File: config.mk
export PLATFORM = asap7
export DESIGN_NAME = mult_pipelined
export DESIGN_NICKNAME = d
export VERILOG_FILES = /design/src/rtl/mult_pipelined_pkg.sv /design/src/rtl/mult_pipelined_stage.sv /design/src/rtl/mult_pipelined.sv
export SDC_FILE = /design/constraint.sdc
export NUM_CORES = 1
export LEC_CHECK = 0
export BUFFER_PORTS_ARGS = -buffer_cell BUFx3_ASAP7_75t_R
export CAP_MARGIN = 25
export CORE_UTILIZATION = 55
export CORNER = BC
export CTS_CLUSTER_DIAMETER = 8
export DETAILED_ROUTE_END_ITERATION = 12
export HOLD_SLACK_MARGIN = 5.0
export PLACE_DENSITY = 0.78
export SKIP_LAST_GASP = 1
export SLEW_MARGIN = 0
export SYNTH_ARGS = -nofsm -noshare
export SYNTH_HDL_FRONTEND = slang
export SYNTH_HIERARCHICAL = 1
export SYNTH_MINIMUM_KEEP_SIZE = 0
export SYNTH_SLANG_ARGS = --single-unit
export TNS_END_PERCENT = 1
File: constraint.sdc
# times in ps, capacitances in fF
create_clock -name clk -period 270 [get_ports clk]
set_input_delay 67.5 -clock clk [delete_from_list [all_inputs] [get_ports clk]]
set_output_delay 67.5 -clock clk [all_outputs]
set_load 1 [all_outputs]
File: src/rtl/mult_pipelined_pkg.sv
// Shared signed fixed-point helpers for the Q1.(BITS-1) datapath blocks (divider, multiplier).
// Functions work on a wide container so one package serves any BITS up to FX_W.
package mult_pipelined_pkg;
  localparam int FX_W = 64;
  typedef logic [FX_W-1:0] fx_t;

  function automatic fx_t fx_max_pos(input int bits);
    return (fx_t'(1) << (bits - 1)) - fx_t'(1);
  endfunction

  function automatic fx_t fx_min_neg(input int bits);
    return fx_t'(1) << (bits - 1);
  endfunction

  function automatic fx_t fx_neg(input fx_t x);
    return ~x + fx_t'(1);
  endfunction

  // x must be sign-extended into fx_t; the magnitude of -1 (2^(bits-1)) still fits in bits.
  function automatic fx_t fx_mag(input fx_t x, input logic sgn);
    return sgn ? fx_neg(x) : x;
  endfunction
endpackage

File: src/rtl/mult_pipelined_stage.sv
// One shift-add stage: folds bit K-1 of |b| into the accumulator and forwards the operands.
module mult_pipelined_stage
  import mult_pipelined_pkg::*;
#(
  parameter int BITS = 8,
  parameter int K    = 1
) (
  input  logic              clk,
  input  logic              rst_n,
  input  logic [2*BITS-1:0] acc_i,
  input  logic [BITS-1:0]   mag_a_i,
  input  logic [BITS-1:0]   mag_b_i,
  input  logic              neg_i,
  input  logic              vld_i,
  output logic [2*BITS-1:0] acc_o,
  output logic [BITS-1:0]   mag_a_o,
  output logic [BITS-1:0]   mag_b_o,
  output logic              neg_o,
  output logic              vld_o
);
  logic [2*BITS-1:0] acc_d;
  logic [2*BITS-1:0] acc_q;
  logic [BITS-1:0]   mag_a_q, mag_b_q;
  logic              neg_q, vld_q;

  always_comb begin
    acc_d = acc_i;
    if (mag_b_i[K-1]) acc_d = acc_i + ({{BITS{1'b0}}, mag_a_i} << (K - 1));
  end

  // Datapath always advances; only the valid bit needs reset.
  always_ff @(posedge clk) begin
    acc_q   <= acc_d;
    mag_a_q <= mag_a_i;
    mag_b_q <= mag_b_i;
    neg_q   <= neg_i;
  end

  always_ff @(posedge clk or negedge rst_n) begin
    if (!rst_n) vld_q <= 1'b0;
    else        vld_q <= vld_i;
  end

  assign acc_o   = acc_q;
  assign mag_a_o = mag_a_q;
  assign mag_b_o = mag_b_q;
  assign neg_o   = neg_q;
  assign vld_o   = vld_q;
endmodule

File: src/rtl/mult_pipelined.sv
// Signed Q1.(BITS-1) pipelined multiplier: sign strip, BITS shift-add stages, truncate/saturate.
// One op per cycle, latency BITS+2 cycles from start to data_valid.
module mult_pipelined
  import mult_pipelined_pkg::*;
#(
  parameter int BITS = 8
) (
  input  logic            clk,
  input  logic            rst_n,
  input  logic            start,
  input  logic [BITS-1:0] multiplicand,
  input  logic [BITS-1:0] multiplier,
  output logic            data_valid,
  output logic            overflow,
  output logic [BITS-1:0] product
);
  logic [BITS:0][2*BITS-1:0] acc_pipe;
  logic [BITS:0][BITS-1:0]   a_pipe, b_pipe;
  logic [BITS:0]             neg_pipe, vld_pipe;

  logic [BITS-1:0] mag_a_q, mag_b_q;
  logic            neg_q, vld0_q;

  always_ff @(posedge clk) begin
    mag_a_q <= BITS'(fx_mag(fx_t'($signed(multiplicand)), multiplicand[BITS-1]));
    mag_b_q <= BITS'(fx_mag(fx_t'($signed(multiplier)), multiplier[BITS-1]));
    neg_q   <= multiplicand[BITS-1] ^ multiplier[BITS-1];
  end

  always_ff @(posedge clk or negedge rst_n) begin
    if (!rst_n) vld0_q <= 1'b0;
    else        vld0_q <= start;
  end

  assign acc_pipe[0] = '0;
  assign a_pipe[0]   = mag_a_q;
  assign b_pipe[0]   = mag_b_q;
  assign neg_pipe[0] = neg_q;
  assign vld_pipe[0] = vld0_q;

  for (genvar k = 1; k <= BITS; k++) begin : g_stage
    mult_pipelined_stage #(.BITS(BITS), .K(k)) u_stage (
      .clk     (clk),
      .rst_n   (rst_n),
      .acc_i   (acc_pipe[k-1]),
      .mag_a_i (a_pipe[k-1]),
      .mag_b_i (b_pipe[k-1]),
      .neg_i   (neg_pipe[k-1]),
      .vld_i   (vld_pipe[k-1]),
      .acc_o   (acc_pipe[k]),
      .mag_a_o (a_pipe[k]),
      .mag_b_o (b_pipe[k]),
      .neg_o   (neg_pipe[k]),
      .vld_o   (vld_pipe[k])
    );
  end

  // Magnitude product is Q2.(2*BITS-2); dropping BITS-1 LSBs truncates toward zero.
  logic [BITS:0]   m;
  fx_t             m_ext;
  logic [BITS-1:0] product_d, product_q;
  logic            overflow_d, overflow_q, data_valid_q;

  always_comb begin
    m          = acc_pipe[BITS][2*BITS-1:BITS-1];
    m_ext      = fx_t'(m);
    product_d  = product_q;
    overflow_d = overflow_q;
    if (vld_pipe[BITS]) begin
      if (!neg_pipe[BITS] && m_ext >= fx_min_neg(BITS)) begin
        product_d  = BITS'(fx_max_pos(BITS));
        overflow_d = 1'b1;
      end else begin
        product_d  = neg_pipe[BITS] ? BITS'(fx_neg(m_ext)) : m[BITS-1:0];
        overflow_d = 1'b0;
      end
    end
  end

  always_ff @(posedge clk or negedge rst_n) begin
    if (!rst_n) begin
      product_q    <= '0;
      overflow_q   <= 1'b0;
      data_valid_q <= 1'b0;
    end else begin
      product_q    <= product_d;
      overflow_q   <= overflow_d;
      data_valid_q <= vld_pipe[BITS];
    end
  end

  assign product    = product_q;
  assign overflow   = overflow_q;
  assign data_valid = data_valid_q;

  logic unused_ok;
  assign unused_ok = ^{a_pipe[BITS], b_pipe[BITS], acc_pipe[BITS][BITS-2:0]};
endmodule

==> flow_metrics.tcl, run 1 <==
set metrics [dict create \
    crit_start "g_stage[3].u_stage/mag_a_o[1]" \
    synth_area_um2 155 \
    rsz0062_at_grt "false" \
    area_growth_pct 9.20 \
    max_stage_delay_ps 34 \
    end_kind "flop" \
    grt.overflow.total 0 \
    num-fill-cells 1311 \
    period_share 0.832 \
    cts_made_buffers 25 \
    regArea_um2 66.1 \
    maxCapViolCount 0 \
    wl_per_cell_um 1.28 \
    hp-class "input port to flop" \
    clock-sinks 221 \
    max_freq_mhz 4450 \
    slew_headroom 0.709 \
    clkTransAtPathRegs_ps 12 \
    min_period_ps 225 \
    hold_viol 0 \
    postSynthAreaPerCell_um2 0.136 \
    hold_ws_ps 10.2 \
    routed_wirelength_um 1780 \
    critPathSlowestCell "DFFHQNx1" \
    slew_violations 0 \
    cts_setup_buffers 0 \
    vias_per_cell 5.90 \
    hpwl_um 1430 \
    syn_inst 1144 \
    final_nets 1280 \
    grt_pass1_vias 8207 \
    antenna_cells 0 \
    grt_pass1_wl_um 3150 \
    cts-htree-levels 1 \
    clock_latency_ps 72 \
    worstPathCellList "INVx1, FAx1, INVx1, MAJx2, MAJx2, AO221x2, AND5x1, XOR2x1" \
    postRouteAntennaNets 0 \
    worst_pin_slew_ps 93.2 \
    grt_usage 0.0642 \
    startpoint_type "flop" \
    hp-start "multiplier[6]" \
    cts_buffer_depth 3 \
    coreArea_um2 276 \
    design.portCount 29 \
    die_area_um2 354 \
    setup_viol 0 \
    cts-root-buf "BUFx4" \
    drc 0 \
    cts_tree "built" \
    fp-row-count 61 \
    status "finished, final reports clean" \
    dr_total_vias 8200 \
    path_class "flop to flop" \
    die_w_um 18.8 \
    firstDrtPassIters 4 \
    fin_skew_ps 5.82 \
    arrival_ps 287 \
    r2r_start "g_stage[3].u_stage/mag_a_o[1]" \
    crit_fanout 6 \
    drive_gt1_frac 0.341 \
    place.gp.congestion 0.546 \
    irDropWorstVdd_mv 7.42 \
    multiInputGateArea_um2 75.0 \
    yosys_warnings 40 \
    power_density_mw_per_mm2 29600 \
    grt_max_degree 20 \
    start_util 0.563 \
    leakage_nw 106 \
    die_y_um 18.8 \
    io_buffer_count 28 \
    finalSetupTns_ps 0 \
    crit_required_ps 332 \
    dr.first_iter.drc_count 222 \
]
## through the flow
step	setup slack, ps	instance area [um^2]	util	power (W)	instances
after floorplan	50.0	158	-	0.00389	1210
after global placement	42.0	162	0.589	0.00400	1339
after detailed placement	42.0	162	0.589	0.00403	1339
after CTS	45.3	169	0.614	0.00503	1388
after global routing	39.9	170	0.615	0.00517	1391
final	45.5	170	0.615	0.00501	1391
## worst max-delay path, delay by kind of cell (launching register included)
family                     cells  cell delay, ps
adders and majority gates      3              66
buffers and inverters          2              35
DFF                            1              34
and+or+nand+nor                1              34
AOI/OAI and AO/OA              1              28
xor gates and xnor gates       1              17
## layer usage
| layer | vias up | wire length (um) | track usage |
|---|---|---|---|
| M4 | 46 | 74 | 0.0163 |
| M6 | 0 | 0 | 0 |
| M3 | 163 | 1090 | 0.169 |
| M2 | 4303 | 575 | 0.107 |
| M1 | 3688 | - | - |
| M5 | 0 | 43 | 0.0138 |
| M7 | - | 0 | 0 |
## report_power, final
group          total (W)  switching (W)  internal (W)  leakage, nW
Sequential       0.00177      0.0000792       0.00169         32.9
Combinational    0.00223        0.00102       0.00121         68.0
Clock            0.00102       0.000430      0.000585         5.52
## placed cells by master (no fill, tap or decap), types with 5 or more instances in the layout
| cell type | instances |
|---|---|
| AND2x2 | 58 |
| XNOR2x2 | 66 |
| MAJx2 | 37 |
| OR2x2 | 29 |
| OAI21x1 | 12 |
| DFFHQNx1 | 202 |
| AO221x1 | 12 |
| AO21x1 | 38 |
| TIEHIx1 | 19 |
| XOR2x1 | 18 |
| OR3x1 | 22 |
| OA211x2 | 29 |
| BUFx3 | 31 |
| AO32x1 | 5 |
| OA21x2 | 34 |
| FAx1 | 9 |
| DFFASRHQNx1 | 19 |
| BUFx8 | 25 |
| AND4x1 | 17 |
| TIELOx1 | 57 |
| INVx1 | 263 |
| AOI211x1 | 6 |
| AOI21x1 | 12 |
| AND3x1 | 29 |
| BUFx2 | 13 |
| NAND2x1 | 65 |
| XOR2x2 | 58 |
| NOR2x1 | 9 |
| AND4x2 | 7 |
| OR4x1 | 5 |
| AO21x2 | 6 |
## final timing paths
| check | end | cells past startpoint | slack [ps] |
|---|---|---|---|
| min in group asynchronous | vld0_q | 3 | 19 |
| max reg2reg | g_stage[4].u_stage/acc_o[14] | 8 | 45 |
| min | mag_b_q[7] | 3 | 10 |
| max in group asynchronous | product[3] | 3 | 232 |
| max | g_stage[4].u_stage/acc_o[14] | 8 | 45 |
| min reg2reg | g_stage[4].u_stage/mag_b_o[4] | 1 | 25 |
## registers in the layout, summed over array words and instances, names as in the netlist
name,cells
g_stage.u_stage/mag_a_o,56
vld0_q,1
product,8
mag_b_q,8
data_valid,1
g_stage.u_stage/neg_o,8
g_stage.u_stage/vld_o,8
neg_q,1
g_stage.u_stage/acc_o,93
mag_a_q,8
g_stage.u_stage/mag_b_o,28
overflow,1
## cell type report
type,instances,area share
clock inverter,4,0.00318
multi-input combinational,625,0.442
sequential,221,0.390
tap,122,0.0210
inverter,264,0.0682
tie,76,0.0196
timing repair buffer,39,0.0194
clock buffer,40,0.0366
## repair_timing
action | in CTS | in global routing
hold endpoints to repair | 22 | 4
hold buffers | 5 | 3
gates resized for setup | 0 | 0
Note: power is estimated with default switching activity, not from simulation.
==> run 2, diff against run 1 <==
==> constraint.sdc (replaced) <==
# times in ps, capacitances in fF
create_clock -name clk -period 220 [get_ports clk]
set_input_delay 55 -clock clk [delete_from_list [all_inputs] [get_ports clk]]
set_output_delay 55 -clock clk [all_outputs]
set_load 1 [all_outputs]
==> flow_metrics.tcl, run 2 (synthesis results as in run 1) <==
set metrics [dict create \
    hp-class "input port to flop" \
    die_area_um2 354 \
    reg2reg_to "g_stage[6].u_stage/acc_o[15]" \
    die_w_um 18.8 \
    worst_pin_slew_ps 81.8 \
    cts_made_buffers 25 \
    grt_pass1_vias 8326 \
    hpwl_um 1480 \
    cts_tree "built" \
    power_density_mw_per_mm2 36200 \
    grt_max_degree 20 \
    drc 0 \
    vias_per_cell 5.90 \
    crit_fanout 4 \
    dr_total_vias 8484 \
    arrival_ps 282 \
    cts_buffer_depth 3 \
    grt_usage 0.0673 \
    max_freq_mhz 4560 \
    area_growth_pct 11.6 \
    clock_latency_ps 72 \
    finalInstanceArea_um2 173 \
    num-fill-cells 1302 \
    placedInstanceArea_um2 164 \
    io_buffer_count 28 \
    hold_depth 3 \
    postLayoutCoreUtil 0.628 \
    dr.first_iter.drc_count 136 \
    coreArea_um2 276 \
    cts-root-buf "BUFx4" \
    final_nets 1326 \
    cts-htree-levels 1 \
    rsz0062_at_grt "true" \
    rr_worst_depth 9 \
    hp-start "multiplicand[2]" \
    mostFrequentLayoutCell "INVx1" \
    slew_headroom 0.744 \
    grt.overflow.total 0 \
    hold_end "mag_a_q[2]" \
    maxCapViolCount 0 \
    layout_common_cells "INVx1, DFFHQNx1, XNOR2x2, NAND2x1" \
    clock-sinks 221 \
    r2r_start "g_stage[5].u_stage/mag_a_o[0]" \
    routed_wirelength_um 1880 \
    crit_required_ps 283 \
    startpoint_type "flop" \
    pre_cts_ws_ps -5.29 \
    start_util 0.563 \
    regToRegSetupSlack_ps 0.5 \
    place.gp.congestion 0.547 \
    firstDrtPassIters 4 \
    end_kind "flop" \
    cts_resized 0 \
    grt_pass1_wl_um 3270 \
    clkTransAtPathRegs_ps 13 \
    status "finished, final reports clean" \
    largest_reg_flops 93 \
    irDropWorstVdd_mv 9.70 \
    leakage_nw 109 \
    setup_ws_ps 0.527 \
    period_share 0.998 \
    multiInputGateArea_um2 75.0 \
    drive_gt1_frac 0.365 \
    fin_skew_ps 4.73 \
    slew_violations 0 \
    postRouteAntennaNets 0 \
    antenna_cells 0 \
    design.portCount 29 \
    wl_per_cell_um 1.31 \
    path_class "flop to flop" \
    die_y_um 18.8 \
    setup_viol 0 \
    regArea_um2 66.1 \
    hold_viol 0 \
    fp-row-count 61 \
    min_period_ps 219 \
]
-- run 2: cell count changes in the layout (fill, tap and decap cells not counted), sizes merged --
| cell | delta |
|---|---|
| INV | +5 |
| CKINVDC | -1 |
| BUF | +44 |
-- run 2: per-layer routing --
layer | GRT usage | wire (um) | up-vias
M6 | 0 | 0 | 0
M2 | 0.114 | 616 | 4442
M3 | 0.175 | 1140 | 201
M4 | 0.0175 | 81 | 58
M5 | 0.0142 | 48 | 0
M1 | - | - | 3783
M7 | 0 | 0 | -
-- run 2: power by group --
part           internal (W)  switching (W)  total, W
clock              0.000724       0.000549   0.00127
sequential          0.00207      0.0000987   0.00217
combinational       0.00155        0.00128   0.00283
total               0.00434        0.00192   0.00627
-- run 2: worst max-delay path, stage by stage (launching register included) --
cell,delay [ps]
DFFHQNx1,34
INVx1,11
AND2x2,17
FAx1,17
INVx1,12
MAJx2,19
MAJx2,22
AO221x1,26
AND5x1,34
XOR2x1,17
-- run 2: final cells by class --
class / instances / area share
Clock buffer: 38 / 0.0352
Clock inverter: 8 / 0.00345
Inverter: 264 / 0.0667
Multi-Input combinational cell: 625 / 0.433
Sequential cell: 221 / 0.382
Tap cell: 122 / 0.0205
Tie cell: 76 / 0.0192
Timing Repair Buffer: 85 / 0.0406
-- run 2: worst max-delay path by stage --
| stage | startpoint | endpoint | cells after the start |
|---|---|---|---|
| detailed placement | g_stage[7].u_stage/mag_a_o[0] | g_stage[8].u_stage/acc_o[12] | 11 |
| CTS | g_stage[1].u_stage/mag_a_o[0] | g_stage[2].u_stage/acc_o[15] | 9 |
| global route | g_stage[3].u_stage/acc_o[3] | g_stage[4].u_stage/acc_o[14] | 9 |
| global placement | g_stage[7].u_stage/mag_a_o[0] | g_stage[8].u_stage/acc_o[12] | 11 |
| floorplan | g_stage[3].u_stage/mag_a_o[0] | g_stage[4].u_stage/acc_o[13] | 9 |
| finish | g_stage[5].u_stage/mag_a_o[0] | g_stage[6].u_stage/acc_o[15] | 9 |
-- run 2: repair_timing --
| item | 4_1_cts | 5_1_grt |
|---|---|---|
| setup buffers | 1 | 0 |
| gates cloned | 0 | 0 |
| endpoints found under the setup margin | 4 | 13 |
| hold endpoints to repair | 37 | 0 |
| pin swaps | 2 | 1 |
| hold buffers | 28 | 0 |
-- run 2: stage by stage --
| stage | TNS [ps] | total power [W] | cells | hold WS [ps] |
|---|---|---|---|---|
| final | 0 | 0.00627 | 1439 | 10.5 |
| after global routing | -72.6 | 0.00647 | 1439 | 5.76 |
| after CTS | -0.761 | 0.00629 | 1439 | 6.86 |
| after detailed placement | -12.0 | 0.00502 | 1364 | 28.4 |
| after global placement | -3.30 | 0.00499 | 1364 | 28.2 |
| after floorplan | 0 | 0.00478 | 1210 | 28.2 |
==> run 3, diff against run 2 <==
--- a/config.mk
+++ b/config.mk
@@ -17,7 +17,5 @@
 export SLEW_MARGIN = 0
 export SYNTH_ARGS = -nofsm -noshare
 export SYNTH_HDL_FRONTEND = slang
-export SYNTH_HIERARCHICAL = 1
-export SYNTH_MINIMUM_KEEP_SIZE = 0
 export SYNTH_SLANG_ARGS = --single-unit
 export TNS_END_PERCENT = 1
==> flow_metrics.tcl, run 3 <==
set metrics [dict create \
    crit_required_ps 274 \
    grt_usage 0.0717 \
    intPower_w 0.00320 \
    yosysSeqAreaShare 0.471 \
    die_area_um2 286 \
    rsz0062_at_grt "false" \
    drc 0 \
    slew_violations 0 \
    cts_buffer_depth 2 \
    leakage_nw 81.8 \
    largest_reg_flops 64 \
    grt_pass1_wl_um 2740 \
    clock-sinks 192 \
    hold_viol 0 \
    postSynthAreaPerCell_um2 0.146 \
    cts-root-buf "BUFx4" \
    cts_resized 0 \
    drive_gt1_frac 0.363 \
    async_flop_share 0.0990 \
    crit_fanout 3 \
    place.gp.congestion 0.545 \
    fp-row-count 54 \
    switching_share 0.321 \
    synth_cell_types 43 \
    syn_inst 840 \
    vias_per_cell 6.54 \
    maxCapViolCount 0 \
    clkTransAtPathRegs_ps 15 \
    synth_commonest_cells "DFFHQNx1, INVx1, XNOR2x2" \
    wl_m4_um 105 \
    power_density_mw_per_mm2 34500 \
    grt.overflow.total 0 \
    cts-htree-levels 4 \
    yosysMostFrequentCell "DFFHQNx1" \
    synth_area_um2 122 \
    cts_tree "built" \
    area_growth_pct 11.5 \
    slew_headroom 0.805 \
    wl_m2_um 614 \
    setup_viol 0 \
    postRouteAntennaNets 0 \
    hold_ws_ps 9.41 \
    p_seq_frac 0.424 \
    io_buffer_count 28 \
    dr.first_iter.drc_count 159 \
    wl_per_cell_um 1.53 \
    grt_max_degree 21 \
    startpoint_type "flop" \
    yosys_warnings 1 \
    top_layer_used "M5" \
    mostFrequentLayoutCell "DFFHQNx1" \
    fin_skew_ps 5.30 \
    start_util 0.565 \
    worst_pin_slew_ps 62.6 \
    antenna_cells 0 \
    die_w_um 16.9 \
    max_freq_mhz 4930 \
    hpwl_um 1180 \
    irDropWorstVdd_mv 14.6 \
    design.portCount 29 \
    min_period_ps 203 \
    routed-wl-m3_um 825 \
    ys_ff_latch 192 \
    clock_latency_ps 65 \
    hp-class "input port to flop" \
    routed_wirelength_um 1580 \
    period_share 0.922 \
    dr_total_vias 6746 \
    die_y_um 16.9 \
    path_class "flop to flop" \
    final_nets 936 \
    firstDrtPassIters 3 \
    pwr-share-comb 0.337 \
    cts_made_buffers 17 \
    arrival_ps 257 \
    synth_top_flop_cell "DFFHQNx1" \
    status "finished, final reports clean" \
    synth_top_area_cell "DFFHQNx1" \
    coreArea_um2 217 \
    p_clk_frac 0.240 \
    synth_top_area_frac 0.412 \
    layout_common_cells "DFFHQNx1, INVx1, XNOR2x2, AND2x2, NOR2x1" \
    end_kind "flop" \
    grt_pass1_vias 6385 \
    finalSetupTns_ps 0 \
    synthTopCellsByArea "DFFHQNx1, XNOR2x2, DFFASRHQNx1, INVx1, AND2x2" \
    switchingPower_w 0.00151 \
]
[run 3: cell types whose count changed in the layout (fill, tap and decap cells not counted), sizes merged, moves of 19 or more]
cell | previous run | this run
AND3 | 32 | 12
AND4 | 24 | 5
AO21 | 44 | 25
BUF | 123 | 78
DFFHQN | 202 | 173
INV | 272 | 153
NAND2 | 65 | 26
NOR2 | 9 | 46
TIELO | 57 | 0
XOR2 | 76 | 20
[run 3: logic make-up (layout without fill, tap and decap cells)]
group | Yosys count | in the layout | synth area share
simple gates | 210 | 210 | 0.158
flops | 192 | 192 | 0.471
buf+inv | 175 | 240 | 0.0697
compound gates | 151 | 151 | 0.159
xor+xnor | 78 | 78 | 0.103
fa+ha+maj | 33 | 33 | 0.0396
other cells | 1 | 19 | 0.000357
[run 3: metrics by stage]
step,total power [W],utilization,cell area (um^2),cells,worst slack [ps]
floorplan,0.00346,-,123,858,20.0
global placement,0.00360,0.590,128,979,18.8
detailed placement,0.00361,0.590,128,979,16.0
CTS,0.00472,0.628,136,1023,17.7
global route,0.00485,0.630,136,1031,11.3
finish,0.00471,0.630,136,1031,17.3
[run 3: power groups by stage]
stage | Sequential [W] | Clock [W] | Combinational, W
3_5_place_dp | 0.00204 | 0 | 0.00157
5_1_grt | 0.00202 | 0.00118 | 0.00165
6_report | 0.00199 | 0.00113 | 0.00159
3_3_place_gp | 0.00203 | 0 | 0.00156
4_1_cts | 0.00200 | 0.00114 | 0.00159
2_1_floorplan | 0.00195 | 0 | 0.00151
[run 3: worst paths after layout]
check,from,to,slack [ps],depth (start not counted)
min,multiplier[3],mag_b_q[3],9,2
min in group asynchronous,rst_n,vld0_q,16,3
max in group asynchronous,rst_n,product[3],182,3
min reg2reg,g_stage[2].u_stage.neg_o,g_stage[3].u_stage.neg_o,24,1
max reg2reg,g_stage[1].u_stage.mag_a_o[1],g_stage[2].u_stage.acc_o[5],17,7
max,g_stage[1].u_stage.mag_a_o[1],g_stage[2].u_stage.acc_o[5],17,7
[run 3: repair_timing]
action / in CTS / in global routing
hold buffers: 12 / 8
setup buffers: 0 / 0
hold endpoints to repair: 26 / 8
[run 3: area by class of cell]
cell class	count	area, um^2
tap	108	3.15
sequential	192	57.6
clock buffer	19	3.78
clock inverter	13	3.51
tie	19	0.831
multi-input combinational	472	56.1
timing repair buffer	59	4.87
inverter	149	6.52
fill	1009	80.1
[run 3: critical path: stages (launching register included)]
cell	delay, ps
DFFHQNx1	44
INVx1	16
FAx1	28
MAJx2	29
MAJx2	18
XNOR2x2	24
AND2x2	14
XNOR2x2	19
[run 3: layer usage]
layer | vias to the layer above | track usage
M2 | 3660 | 0.155
M1 | 2825 | -
M5 | 0 | 0.0174
M4 | 32 | 0.0243
M6 | 0 | 0
M7 | - | 0
M3 | 229 | 0.152
